**src/rtl/alg_pkg.sv**
```systemverilog
// ---------------------------------------------------------------------------
// alg_pkg
// Shared definitions for the calculator ALU slice: the opcode encoding,
// operand/result widths and the code driven out on a divide by zero.
// No ports (package).
// ---------------------------------------------------------------------------
package alg_pkg;

  localparam int ALG_W     = 4;
  localparam int ALG_RES_W = 8;

  // Result driven when a division by zero is requested.
  localparam logic [ALG_RES_W-1:0] DIV0_RESULT = 8'hFF;

  typedef enum logic [2:0] {
    OP_ADD = 3'b000,
    OP_SUB = 3'b001,
    OP_MUL = 3'b010,
    OP_DIV = 3'b011,
    OP_AND = 3'b100,
    OP_OR  = 3'b101,
    OP_XOR = 3'b110,
    OP_SHL = 3'b111
  } op_e;

endpackage

```
**src/rtl/alg_divider.sv**
```systemverilog
// ---------------------------------------------------------------------------
// alg_divider
// Combinational unsigned restoring divider.
// Ports:
//   dividend    in  W  numerator
//   divisor     in  W  denominator
//   quotient    out W  dividend / divisor
//   remainder   out W  dividend % divisor
//   div_by_zero out 1  divisor is zero (quotient/remainder are then don't-care)
// ---------------------------------------------------------------------------
module alg_divider
  import alg_pkg::*;
#(
  parameter int W = ALG_W
) (
  input  logic [W-1:0] dividend,
  input  logic [W-1:0] divisor,
  output logic [W-1:0] quotient,
  output logic [W-1:0] remainder,
  output logic         div_by_zero
);

  logic [W-1:0] partial;
  logic [W:0]   trial;

  // Long division, one dividend bit per step from the MSB down. The running
  // partial remainder is always below the divisor, so it fits in W bits;
  // only the shifted trial value needs the extra bit.
  always_comb begin
    partial  = '0;
    trial    = '0;
    quotient = '0;
    for (int i = W - 1; i >= 0; i--) begin
      trial = {partial, dividend[i]};
      if (trial >= {1'b0, divisor}) begin
        partial     = W'(trial - {1'b0, divisor});
        quotient[i] = 1'b1;
      end else begin
        partial = trial[W-1:0];
      end
    end
    remainder = partial;
  end

  assign div_by_zero = (divisor == '0);

endmodule

```
**src/rtl/alg_core.sv**
```systemverilog
// ---------------------------------------------------------------------------
// alg_core
// Eight-function 4-bit ALU for the calculator datapath. Operands are sampled
// when in_valid is high and the result is registered on the same edge, so
// out/err/out_valid are available one cycle after issue.
// Ports:
//   clk       in  1    system clock, rising edge
//   rst_n     in  1    asynchronous active-low reset
//   in_valid  in  1    a, b and op are sampled this cycle
//   a, b      in  W    unsigned operands
//   op        in  3    opcode (see alg_pkg::op_e)
//   out       out 2W   registered result
//   out_valid out 1    out/err carry a new result this cycle
//   err       out 1    result invalid (division by zero)
// Optional (macro ALG_STATUS_EN):
//   zero      out 1    registered out == 0
//   carry     out 1    ADD carry out of bit W-1, SUB borrow; 0 otherwise
// ---------------------------------------------------------------------------
module alg_core
  import alg_pkg::*;
#(
  parameter int W = ALG_W
) (
  input  logic           clk,
  input  logic           rst_n,
  input  logic           in_valid,
  input  logic [W-1:0]   a,
  input  logic [W-1:0]   b,
  input  logic [2:0]     op,
  output logic [2*W-1:0] out,
  output logic           out_valid,
  output logic           err
`ifdef ALG_STATUS_EN
  ,
  output logic           zero,
  output logic           carry
`endif
);

  localparam int RES_W = 2 * W;

  op_e              opCode;
  logic [RES_W-1:0] aExt;
  logic [RES_W-1:0] bExt;
  logic [RES_W-1:0] resNext;
  logic             errNext;
  logic [W-1:0]     divQuot;
  logic [W-1:0]     divRem;
  logic             divZero;

  assign opCode = op_e'(op);
  assign aExt   = RES_W'(a);
  assign bExt   = RES_W'(b);

  alg_divider #(.W(W)) u_divider (
    .dividend   (a),
    .divisor    (b),
    .quotient   (divQuot),
    .remainder  (divRem),
    .div_by_zero(divZero)
  );

  // Result selection. Everything is done at the full result width so that
  // SUB wraps to two's complement and MUL keeps its whole product.
  always_comb begin
    resNext = '0;
    errNext = 1'b0;
    case (opCode)
      OP_ADD: resNext = aExt + bExt;
      OP_SUB: resNext = aExt - bExt;
      OP_MUL: resNext = aExt * bExt;
      OP_DIV: begin
        if (divZero) begin
          resNext = RES_W'(DIV0_RESULT);
          errNext = 1'b1;
        end else begin
          resNext = {divRem, divQuot};
        end
      end
      OP_AND: resNext = RES_W'(a & b);
      OP_OR:  resNext = RES_W'(a | b);
      OP_XOR: resNext = RES_W'(a ^ b);
      // Only the low two bits of b form the shift amount.
      OP_SHL: resNext = aExt << b[1:0];
      default: begin
        resNext = '0;
        errNext = 1'b0;
      end
    endcase
  end

  // Output register. out_valid simply follows in_valid; out and err only
  // load on a valid issue so they hold through idle cycles.
  always_ff @(posedge clk or negedge rst_n) begin
    if (!rst_n) begin
      out       <= '0;
      out_valid <= 1'b0;
      err       <= 1'b0;
    end else begin
      out_valid <= in_valid;
      if (in_valid) begin
        out <= resNext;
        err <= errNext;
      end
    end
  end

`ifdef ALG_STATUS_EN
  logic [W:0] addWide;
  logic       zeroNext;
  logic       carryNext;

  assign addWide = {1'b0, a} + {1'b0, b};

  // Status flags are derived from the same operation that loads out.
  always_comb begin
    zeroNext  = (resNext == '0);
    carryNext = 1'b0;
    case (opCode)
      OP_ADD:  carryNext = addWide[W];
      OP_SUB:  carryNext = (a < b);
      default: carryNext = 1'b0;
    endcase
  end

  // Flags register alongside out so they always describe the held result.
  always_ff @(posedge clk or negedge rst_n) begin
    if (!rst_n) begin
      zero  <= 1'b0;
      carry <= 1'b0;
    end else if (in_valid) begin
      zero  <= zeroNext;
      carry <= carryNext;
    end
  end
`endif

endmodule

```
**config.mk**
```make
export PLATFORM = asap7
export DESIGN_NAME = alg_core
export DESIGN_NICKNAME = d
export VERILOG_FILES = /design/src/rtl/alg_pkg.sv /design/src/rtl/alg_divider.sv /design/src/rtl/alg_core.sv
export SDC_FILE = /design/constraint.sdc
export NUM_CORES = 1
export LEC_CHECK = 0
export ABC_AREA = 1
export BUFFER_PORTS_ARGS = -buffer_cell BUFx4_ASAP7_75t_R
export CORE_ASPECT_RATIO = 0.5
export CORE_MARGIN = 1
export CORE_UTILIZATION = 55
export CORNER = TC
export CTS_BUF_LIST = BUFx8_ASAP7_75t_R
export DETAILED_ROUTE_END_ITERATION = 8
export PLACE_DENSITY = 0.91
export SLEW_MARGIN = 20
export SYNTH_ARGS = -nofsm -noshare
export SYNTH_HDL_FRONTEND = slang
export SYNTH_SLANG_ARGS = --single-unit
```
**constraint.sdc**
```tcl
# times in ps, capacitances in fF
create_clock -name clk -period 405 [get_ports clk]
set_input_delay 0 -clock clk [delete_from_list [all_inputs] [get_ports clk]]
set_output_delay 0 -clock clk [all_outputs]
set_load 2 [all_outputs]
```
**Word level (Yosys, flattened, before mapping)**

Cells that the tools add are included.

- Word-level logic and storage cells: 39
- Memories kept: 0
- Bits of input ports: 14
- Flip-flop bits (word level): 10
- Output and inout bits: 10
- Memory bits (read-only): 0
- Memory bits (writable): 0
- Bits in latches: 0

- Eq/ne operators: 7
- Mux-type cells: 12
- Reduce and logical (&&, ||, !) cells: 2
- Add/subtract/negate cells: 6
- $mul: 1
- Divide/modulo/power cells: 0
- Bitwise operators: 3
- Magnitude comparators: 4
- Shift operators: 1

Operators by type and width:

| cell | number |
|---|---|
| case mux 8 bit (8 select lines) | 1 |
| two-way mux 4 bit | 4 |
| >= comparator 5 x 4 -> 1 bit | 3 |
| == test 3 bit (second input constant) | 4 |
| subtractor 4 bit | 3 |
| multiplier 4 x 4 -> 8 bit | 1 |
| two-way mux 8 bit | 1 |
| << shifter 4 x 2 -> 8 bit | 1 |
| == test 3 x 2 -> 1 bit (second input constant) | 2 |
| two-way mux 1 bit | 6 |
| adder 4 x 4 -> 5 bit | 1 |
| subtractor 4 x 4 -> 5 bit | 1 |
| bitwise AND 4 bit | 1 |
| >= comparator 1 x 4 -> 1 bit | 1 |
| zero test 4 bit | 1 |
| bitwise OR 4 bit | 1 |
| subtractor 1 x 4 -> 4 bit | 1 |
| bitwise XOR 4 bit | 1 |
| == test 3 x 1 -> 1 bit (second input constant) | 1 |
| zero test 3 bit | 1 |

**Depth between registers and ports, before layout**

Gate-level depths: netlist (run 1).

- Depth after elaboration: 10
- Mapped depth: 19
- Depth with buffers taken out: 18

**Cells and area by module**

Synthesis (run 1) repeated with hierarchy kept, for this count alone.

- Cell total of the unflattened synthesis: 297
- Area total of the unflattened synthesis: 32.076 um^2

Modules (own cells, without submodules):

| module | cells each | sequential area each (um^2) | area an instance (um^2) | times used |
|---|---|---|---|---|
| alg_core | 229 | 3.791 | 25.355 | 1 |
| alg_divider | 68 | 0.000 | 6.721 | 1 |

**Worst setup path after synthesis (run 1)**

Ideal clock, no wire load.

- Path kind: input to register
- From: in a[3]
- To: reg out[7]
- Stages: 17
- Arrival time: 415.9 ps
- Buffers on the path: 1
- Required time: 376.9 ps
- Path slack: -39.0 ps
- Library setup time: 28.1 ps
- Cell sequence: BUFx3 > INVx3 > NOR2x1 > AOI21x1 > FAx1 > AND3x1 > INVx1 > AOI21x1 > NOR2x2 > NOR2x2 > NAND2x2 > XOR2x2 > NAND2x2 > OAI21x1 > NOR2x2 > NAND2x1 > AOI22x1

- Word-level cells in the longest chain between the ends: 10
- Elaborated cells on any way between the ends: 17
- Those cells by class: add/sub (5); mul (1); order compare (4); shift (1); mux (6)

RTL lines:

| what | line | RTL |
|---|---|---|
| from (decl) | alg_core.sv:27 | `input logic [W-1:0] a,` |
| subtractor 1 x 4 -> 4 bit / >= comparator 1 x 4 -> 1 bit (equally long branches) | alg_divider.sv:36, alg_divider.sv:35 |  |
| two-way mux 4 bit | alg_divider.sv:35 | `if (trial >= {1'b0, divisor}) begin` |
| subtractor 4 bit / >= comparator 5 x 4 -> 1 bit (equally long branches) | alg_divider.sv:36, alg_divider.sv:35 |  |
| two-way mux 4 bit | alg_divider.sv:35 |  |
| subtractor 4 bit / >= comparator 5 x 4 -> 1 bit (equally long branches) | alg_divider.sv:36, alg_divider.sv:35 |  |
| two-way mux 4 bit | alg_divider.sv:35 |  |
| subtractor 4 bit / >= comparator 5 x 4 -> 1 bit (equally long branches) | alg_divider.sv:36, alg_divider.sv:35 |  |
| two-way mux 4 bit | alg_divider.sv:35 |  |
| two-way mux 8 bit | alg_core.sv:73 | `if (divZero) begin` |
| case mux 8 bit (8 select lines) (*) | alg_core.sv:68 | `case (opCode)` |
| to (signal assigned) | alg_core.sv:102 | `out <= resNext;` |
| to (decl) | alg_core.sv:30 | `output logic [2*W-1:0] out,` |

Mark *: on every way between the ends. The rest lies on a longest branch, timed or not.
A chain may end at the register's enable or synchronous reset.

**Worst setup path after layout (run 1)**

- From: in b[1]
- To: reg out[6]

- Word-level cells in the longest chain between the ends: 10
- Elaborated cells on any way between the ends: 18
- Those cells by class: add/sub (5); mul (1); order compare (4); shift (1); mux (6); reduce/logical (1)

RTL lines:

| what | line | RTL |
|---|---|---|
| from (decl) | alg_core.sv:28 | `input logic [W-1:0] b,` |
| subtractor 1 x 4 -> 4 bit / >= comparator 1 x 4 -> 1 bit (equally long branches) | alg_divider.sv:36, alg_divider.sv:35 |  |
| two-way mux 4 bit | alg_divider.sv:35 |  |
| subtractor 4 bit / >= comparator 5 x 4 -> 1 bit (equally long branches) | alg_divider.sv:36, alg_divider.sv:35 |  |
| two-way mux 4 bit | alg_divider.sv:35 |  |
| >= comparator 5 x 4 -> 1 bit / subtractor 4 bit (equally long branches) | alg_divider.sv:35, alg_divider.sv:36 |  |
| two-way mux 4 bit | alg_divider.sv:35 |  |
| subtractor 4 bit / >= comparator 5 x 4 -> 1 bit (equally long branches) | alg_divider.sv:36, alg_divider.sv:35 |  |
| two-way mux 4 bit | alg_divider.sv:35 |  |
| two-way mux 8 bit | alg_core.sv:73 |  |
| case mux 8 bit (8 select lines) (*) | alg_core.sv:68 |  |

Marked as above.

==> run summary, run 1 <==
Switching Share: 38.9%
VDD IR-drop max: 0.00388 V
clk root buf: BUFx8
TNS Setup: 0 ps
mapped cell area: 29.2 um^2
DRT M2 WL: 221 um
CP Capture Type: register
Highest Signal Layer: M5
Slew Limit Fails: 0
crit-path max FO: 5
first-pass GRT wire length: 1.09 mm
clk_skew: 0 ps
PD cells: 5120 nW/um^2
nets@finish: 363
Area contributors post-synth: DFFASRHQNx1, AOI21x1, FAx1
RSZ-0062 raised after global routing: false
Area Growth Syn to Fin: 24.6%
cts repair resizes: 0
startpoint types: input pin
NetSw: 0.0000725 W
Buf/Inv on CP: 4
Hold WC Path Type: input pin to async pin
CP Data Arrival Time: 410 ps
Initial Utilization: 58.6%
count leader, synth: INVx1
vias in the first global route: 2377
total CTS buffers: 3
vias after detailed routing: 2479
status: complete, no violations
power consumption: 0.000186 W
Gate Count Post-Synth: 267
# clock sinks: 10
Core Area: 49.9 um^2
Detailed Routing Iterations Pass 1: 4
critical path cell sequence: BUFx4 > INVx1 > NAND2x1 > AOI21x1 > FAx1 > AND3x1 > INVx1 > AOI21x1 > NOR2x2 > NOR2x2 > NAND2x2 > XOR2x2 > NAND2x2 > INVx1 > OAI21x1 > OR3x1 > AOI21x1
leak pwr: 28.0 nW
H-tree Lvls: 1
Worst-Margin Slew: 101 ps
Routed Antenna Nets: 0
DRC violations left: 0
largest net degree at the start of global routing: 12
Final period util: 95.3%
post-route insts no fill: 372
Seq/Total Area, Yosys: 13.0%
final antenna diode count: 0
YS warnings: 1
Die Ht: 7.16 um
Yosys reg bits: 10
Clock Latency Late Sink: 42 ps
worst slack, placed: -38.6 ps
Worst path max stage delay: 78 ps
final period demand of the worst path: 386 ps
Post-synth top cells: INVx1, NAND2x1, AOI21x1
Mapped Avg Cell Area: 0.109 um^2
Comb pwr share: 60.0%
final setup violating endpoints: 0
critical path type: input pin to register
Total GRT Usage: 9.71%
M4 routed WL: 99 um
Int Pwr: 0.000114 W
Fin. Hold Viols: 0
Slowest-stage cell, CP: FAx1
Iteration-0 DRC Markers: 56
detailed placement HPWL: 570 um
Post-synth ARST share: 100%
Ports: 24
share of layout cells above drive strength 1: 36.3%
Synth cell types: 36
dpl cells: 361
WL final: 650 um
cell family with most CP delay: simple AND/OR/NAND/NOR gates
Total Die Area: 88.1 um^2
Seq pwr share: 16.4%
IO buf count: 23
post-synth top area cell: DFFASRHQNx1
buffer depth of the longest clock path: 2
vias per cell: 6.66
M3 wire len: 314 um
top-area cell type share of the netlist area: 13.0%
worst rel slew slack: 68.6%
setup ws final: 19.0 ps
Reg clk slew, reported paths: 11 ps
Site Rows: 18
RePlAce Congestion: 0.622
Primary FF master, synth: DFFASRHQNx1
clock network power share: 23.6%
global route overflow: 0
WP data required: 429 ps
Die Wd: 12.3 um
TritonCTS clock tree: done
Max Freq: 2590 MHz
max_cap viols: 0
Routed WL per cell: 1.75 um
[stage by stage]
stage,hold WS [ps],cell area [um^2],util [%]
final,10.9,36.4,73.0
after global placement,2.79,35.2,70.6
after floorplan,-21.2,29.9,-
after CTS,11.3,36.2,72.7
after global routing,12.3,36.4,73.0
after detailed placement,3.00,35.2,70.6
[layout make-up]
cell class,instances,area (um^2)
Multi-Input combinational cell,192,21.8
Fill cell,242,13.4
Timing Repair Buffer,66,6.15
Sequential cell,10,3.79
Inverter,54,2.45
Tap cell,36,1.05
Clock buffer,4,0.700
Tie cell,10,0.437
[tightest hold or removal path: cells and delay by family]
family | cells | cell delay, ps
buffers and inverters | 4 | 81
[kinds of logic (layout without fill, tap and decap cells)]
kind of cell	count (synthesis)	after routing	share of synthesized area (%)
other	1	10	0.150
XOR/XNOR	13	13	7.13
adder cells (fa/ha/maj)	13	13	8.83
flip-flops	10	10	13.0
AO/OA/AOI/OAI	68	68	26.3
AND/OR/NAND/NOR	98	98	32.2
buffers and inverters	64	124	12.4
[power by group through the flow]
stage	combinational (W)	sequential, W	clock (W)
2_1_floorplan	0.0000797	0.0000305	0
3_3_place_gp	0.000107	0.0000308	0
3_5_place_dp	0.000109	0.0000309	0
4_1_cts	0.000110	0.0000306	0.0000442
5_1_grt	0.000116	0.0000307	0.0000458
6_report	0.000112	0.0000306	0.0000441
[flip-flops by register name, summed over array words and instances, names as in the netlist]
register	cells
err	1
out_valid	1
out	8
[final timing paths]
check | startpoint | slack [ps] | depth (start not counted) | end
setup reg to reg | out[5] | 282 | 3 | out[5]
max in group asynchronous | rst_n | 383 | 4 | err
hold / removal | rst_n | 11 | 4 | out[5]
min in group clk | in_valid | 13 | 4 | out[6]
setup / recovery | b[1] | 19 | 17 | out[6]
hold reg to reg | out[0] | 60 | 1 | out[0]
[layer usage]
metal / GRT usage [%] / vias to the layer above
M7: 0 / -
M6: 0 / 0
M5: 1.79 / 0
M4: 2.42 / 24
M3: 19.8 / 193
M2: 23.0 / 1303
M1: - / 959
[what timing repair did]
action / in CTS / in global routing
hold buffers: 5 / 0
endpoints found under the hold margin: 14 / 0
setup buffers: 0 / 2
setup endpoints to repair: 0 / 5
[layout by cell type, fill, tap and decap left out, types with 7 or more instances in the layout]
cell / Yosys / final
INVx1: 51 / 51
BUFx3: 1 / 36
NAND2x1: 26 / 26
AOI21x1: 23 / 23
BUFx4: 0 / 23
NOR2x1: 20 / 19
AND2x2: 18 / 18
AO21x1: 14 / 14
OAI21x1: 13 / 13
AND3x1: 12 / 12
FAx1: 12 / 12
DFFASRHQNx1: 10 / 10
TIEHIx1: 1 / 10
XOR2x2: 9 / 9
OA21x2: 7 / 7
No activity file was read; power rests on OpenSTA's default activity.
==> run 2, diff against run 1 <==
--- a/config.mk
+++ b/config.mk
@@ -7,14 +7,17 @@
 export LEC_CHECK = 0
 export ABC_AREA = 1
 export BUFFER_PORTS_ARGS = -buffer_cell BUFx4_ASAP7_75t_R
+export CAP_MARGIN = 20
 export CORE_ASPECT_RATIO = 0.5
 export CORE_MARGIN = 1
 export CORE_UTILIZATION = 55
 export CORNER = TC
 export CTS_BUF_LIST = BUFx8_ASAP7_75t_R
 export DETAILED_ROUTE_END_ITERATION = 8
-export PLACE_DENSITY = 0.91
+export PLACE_DENSITY = 0.88
 export SLEW_MARGIN = 20
 export SYNTH_ARGS = -nofsm -noshare
 export SYNTH_HDL_FRONTEND = slang
+export SYNTH_HIERARCHICAL = 1
+export SYNTH_MINIMUM_KEEP_SIZE = 0
 export SYNTH_SLANG_ARGS = --single-unit
==> constraint.sdc (replaced) <==
# times in ps, capacitances in fF
create_clock -name clk -period 475 [get_ports clk]
set_input_delay 0 -clock clk [delete_from_list [all_inputs] [get_ports clk]]
set_output_delay 0 -clock clk [all_outputs]
set_load 2 [all_outputs]
==> run summary, run 2 <==
status: complete, no violations
Biggest register: out
max_cap viols: 0
Yosys reg bits: 10
Gate Count Post-Synth: 297
Largest regs: out (8), err (1), out_valid (1)
final antenna diode count: 0
leak pwr: 26.8 nW
Initial Utilization: 58.2%
TritonCTS clock tree: done
Clock Latency Late Sink: 42 ps
worst rel slew slack: 56.7%
final period demand of the worst path: 428 ps
Detailed Routing Iterations Pass 1: 2
CP Data Arrival Time: 464 ps
Fill cells: 310
final core occ: 65.7%
vias per cell: 6.97
Fin. Hold Viols: 0
Routed WL per cell: 1.70 um
Post-synth top cells: INVx1, NAND2x1, NOR2x1
PD cells: 4120 nW/um^2
xor and xnor area share after synthesis: 7.64%
post-synthesis simple-gate area fraction: 32.2%
Final Cell Area: 36.2 um^2
Die Ht: 7.40 um
mapped cell area: 32.1 um^2
Primary FF master, synth: DFFASRHQNx1
IO buf count: 23
VDD IR-drop max: 0.00288 V
Area Growth Syn to Fin: 13.0%
most frequent cells in the layout: INVx1, NAND2x1, BUFx4
# clock sinks: 10
H-tree Lvls: 1
hold_sp: in_valid
startpoint types: input pin
Final period util: 90.1%
placed inst area: 35.4 um^2
Adder-Cell Fraction of Synth Area: 6.36%
R2R cell count: 3
final setup violating endpoints: 0
Worst R2R Start: out[7]
Worst Hold Depth: 3
WL final: 629 um
Hold Path End: out[4]
DRC violations left: 0
detailed placement HPWL: 538 um
cts repair resizes: 0
nets@finish: 359
Hold WC Path Type: input pin to register
TNS Setup: 0 ps
RePlAce Congestion: 0.617
Ports: 24
Seq/Total Area, Yosys: 11.8%
crit-path max FO: 8
max FFs per register: 8
power consumption: 0.000149 W
Post-synth ARST share: 100%
first-pass GRT wire length: 1.06 mm
clk root buf: BUFx8
main combinational cell family by area after synthesis: simple AND/OR/NAND/NOR gates
critical path type: input pin to register
commonest non-fill, non-tap cell in the layout: INVx1
CP Capture Type: register
Core Area: 55.1 um^2
share of layout cells above drive strength 1: 29.4%
setup ws final: 47.0 ps
global route overflow: 0
Iteration-0 DRC Markers: 43
vias in the first global route: 2357
Site Rows: 19
RSZ-0062 raised after global routing: false
Slew Limit Fails: 0
count leader, synth: INVx1
Routed Antenna Nets: 0
WP data required: 511 ps
Area contributors post-synth: DFFASRHQNx1, INVx1, NAND2x1
Worst-Margin Slew: 139 ps
top-area cell type share of the netlist area: 11.8%
Reg clk slew, reported paths: 11 ps
Total Die Area: 94.7 um^2
total CTS buffers: 3
Mapped Avg Cell Area: 0.108 um^2
buffer depth of the longest clock path: 2
largest net degree at the start of global routing: 15
YS warnings: 33
clk_skew: 0 ps
FF-to-FF setup slack: 359 ps
post-synth top area cell: DFFASRHQNx1
Max Freq: 2340 MHz
vias after detailed routing: 2586
Die Wd: 12.8 um
worst slack, placed: 4.88 ps
Synth cell types: 37
Total GRT Usage: 8.69%
r2r endpoint: out[7]
Compound-Gate Fraction of Synth Area: 29.3%
[run 2: changes by cell type in the layout (fill, tap and decap cells not counted), moves of 6 or more]
cell and delta:
INVx1 +7, NAND2x2 +6, OAI21x1 +6, BUFx3 -28
[run 2: kinds of logic after synthesis]
| group | Yosys count |
|---|---|
| buf+inv | 73 |
| simple gates | 107 |
| xor+xnor | 15 |
| compound gates | 81 |
| fa+ha+maj | 10 |
| flops | 10 |
| other cells | 1 |
[run 2: layout make-up]
| class | count | area [um^2] | area share, % |
|---|---|---|---|
| clock buffer | 3 | 0.525 | 1.45 |
| inverter | 61 | 2.76 | 7.60 |
| multi-input combinational | 213 | 24.2 | 66.8 |
| timing repair buffer | 36 | 3.41 | 9.41 |
| sequential | 10 | 3.79 | 10.5 |
| tap | 38 | 1.11 | 3.06 |
| tie | 10 | 0.437 | 1.21 |
[run 2: what timing repair did]
action                     CTS  global route
setup buffers                0             0
setup endpoints to repair    0             0
hold endpoints to repair    14             0
hold buffers                 5             0
[run 2: how the worst max path moves through the flow]
stage / end / cells after the start / startpoint
final: out[4] / 21 / b[3]
after global placement: out[4] / 21 / b[3]
after CTS: out[4] / 21 / b[3]
after global routing: out[4] / 21 / b[3]
after detailed placement: out[4] / 21 / b[3]
after floorplan: out[6] / 13 / b[2]
[run 2: stage by stage]
step,hold slack [ps],std cells
after floorplan,-21.2,306
after global placement,2.97,363
after detailed placement,3.16,363
after CTS,1.31,371
after global routing,3.06,371
final,2.27,371
[run 2: critical path, stage by stage]
cell	delay, ps
BUFx4	23
INVx2	15
NAND2x2	11
AO21x1	22
OA21x2	26
INVx1	19
FAx1	28
AND2x2	30
OAI21x1	39
AND2x4	33
NOR2x2	16
AND2x2	27
OAI21x1	18
OAI21x1	20
NAND2x1	17
NAND2x1	10
OA21x2	24
AO21x1	22
OR3x1	29
AOI21x1	16
OAI22x1	15
[run 2: report_power, final]
group | internal [W] | switching, W | leakage [nW]
logic | 0.0000397 | 0.0000538 | 24.4
clock network | 0.0000213 | 0.00000826 | 0.716
registers | 0.0000242 | 0.00000190 | 1.76
total | 0.0000853 | 0.0000640 | 26.8
[run 2: routing by layer]
| layer | up-vias | share of wire [%] | routed length [um] | track usage [%] |
|---|---|---|---|---|
| M7 | - | 0 | 0 | 0 |
| M6 | 0 | 0 | 0 | 0 |
| M5 | 0 | 1.3 | 8 | 1.53 |
| M4 | 16 | 14 | 89 | 1.89 |
| M3 | 198 | 48 | 300 | 17.5 |
| M2 | 1384 | 37 | 230 | 21.2 |
| M1 | 988 | - | - | - |
==> run 3, diff against run 2 <==
--- a/config.mk
+++ b/config.mk
@@ -15,6 +15,7 @@
 export CTS_BUF_LIST = BUFx8_ASAP7_75t_R
 export DETAILED_ROUTE_END_ITERATION = 8
 export PLACE_DENSITY = 0.88
+export RECOVER_POWER = 100
 export SLEW_MARGIN = 20
 export SYNTH_ARGS = -nofsm -noshare
 export SYNTH_HDL_FRONTEND = slang
==> run summary, run 3 (synthesis results as in run 2) <==
hold_sp: in_valid
clk_skew: 0 ps
Core Area: 55.1 um^2
most frequent cells in the layout: INVx1, NAND2x1, NOR2x1, BUFx4
H-tree Lvls: 1
critical path type: input pin to register
Routed Antenna Nets: 0
Max Freq: 2270 MHz
first-pass GRT wire length: 1.06 mm
global route overflow: 0
post-route insts no fill: 371
Hold Buf Count CTS: 5
Fill cells: 310
Largest regs: out (8), err (1), out_valid (1)
Worst-Margin Slew: 142 ps
CP Data Arrival Time: 476 ps
RSZ-0062 raised after global routing: false
max_cap viols: 0
VDD IR-drop max: 0.00288 V
worst slack, placed: 4.88 ps
Biggest register: out
Clock Latency Late Sink: 42 ps
Total GRT Usage: 8.69%
share of layout cells above drive strength 1: 29.1%
Iteration-0 DRC Markers: 36
vias per cell: 6.96
Setup crit start: b[3]
worst rel slew slack: 55.5%
Die Ht: 7.40 um
cts repair resizes: 0
IO buf count: 23
startpoint types: input pin
vias in the first global route: 2357
clk root buf: BUFx8
buffer depth of the longest clock path: 2
DRC violations left: 0
Ports: 24
crit-path max FO: 8
dpl cells: 363
max FFs per register: 8
CP Capture Type: register
post-CTS setup buffers: 0
leak pwr: 26.6 nW
Die Wd: 12.8 um
WP data required: 511 ps
detailed placement HPWL: 538 um
Initial Utilization: 58.2%
WL final: 630 um
Routed WL per cell: 1.70 um
Detailed Routing Iterations Pass 1: 4
nets@finish: 359
Hold WC Path Type: input pin to register
Slew Limit Fails: 0
largest net degree at the start of global routing: 15
commonest non-fill, non-tap cell in the layout: INVx1
RePlAce Congestion: 0.617
final period demand of the worst path: 440 ps
final antenna diode count: 0
Area Growth Syn to Fin: 12.7%
hold_ws: 6.15 ps
Fin. Hold Viols: 0
Worst R2R Start: out[7]
status: complete, no violations
Total Die Area: 94.7 um^2
Reg clk slew, reported paths: 11 ps
final setup violating endpoints: 0
Final period util: 92.6%
Site Rows: 19
TritonCTS clock tree: done
TNS Setup: 0 ps
PD cells: 4120 nW/um^2
vias after detailed routing: 2583
total CTS buffers: 3
# clock sinks: 10
setup ws final: 35.2 ps
-- run 3: layout make-up --
type | count | area [um^2] | area share (%)
multi-input combinational | 213 | 24.2 | 67.0
tap | 38 | 1.11 | 3.06
inverter | 61 | 2.74 | 7.58
clock buffer | 3 | 0.525 | 1.45
tie | 10 | 0.437 | 1.21
sequential | 10 | 3.79 | 10.5
timing repair buffer | 36 | 3.34 | 9.23
-- run 3: per-layer routing --
| metal | vias to the layer above | wire length, um | global-route usage (%) |
|---|---|---|---|
| M6 | 0 | 0 | 0 |
| M3 | 201 | 300 | 17.5 |
| M4 | 20 | 89 | 1.89 |
| M1 | 988 | - | - |
| M2 | 1374 | 230 | 21.2 |
| M5 | 0 | 10 | 1.53 |
| M7 | - | 0 | 0 |
-- run 3: worst paths after layout --
kind                          end  slack [ps]  depth (start not counted)
max                        out[4]          35                         21
max in group asynchronous     err         452                          4
min in group asynchronous  out[3]          12                          4
min                        out[4]           6                          3
max reg2reg                out[7]         358                          3
min reg2reg                out[0]          59                          1
-- run 3: power breakdown --
part	internal [W]	total, W	switching (W)
clock network	0.0000213	0.0000296	0.00000824
registers	0.0000242	0.0000261	0.00000191
logic	0.0000395	0.0000934	0.0000538
-- run 3: critical path, stage by stage --
cell,delay [ps]
BUFx4,23
INVx1,24
NAND2x2,14
AO21x1,23
OA21x2,26
INVx1,19
FAx1,27
AND2x2,30
OAI21x1,38
AND2x4,33
NOR2x2,16
AND2x2,27
OAI21x1,18
OAI21x1,20
NAND2x1,17
NAND2x1,10
OA21x2,24
AO21x1,22
OR3x1,29
AOI21x1,16
OAI22x1,15
-- run 3: metrics by stage --
| stage | cell area (um^2) | power (W) | utilization (%) |
|---|---|---|---|
| 2_1_floorplan | 32.5 | 0.000101 | - |
| 3_3_place_gp | 35.4 | 0.000117 | 64.1 |
| 3_5_place_dp | 35.4 | 0.000119 | 64.1 |
| 4_1_cts | 36.2 | 0.000149 | 65.7 |
| 5_1_grt | 36.2 | 0.000155 | 65.6 |
| 6_report | 36.2 | 0.000149 | 65.6 |
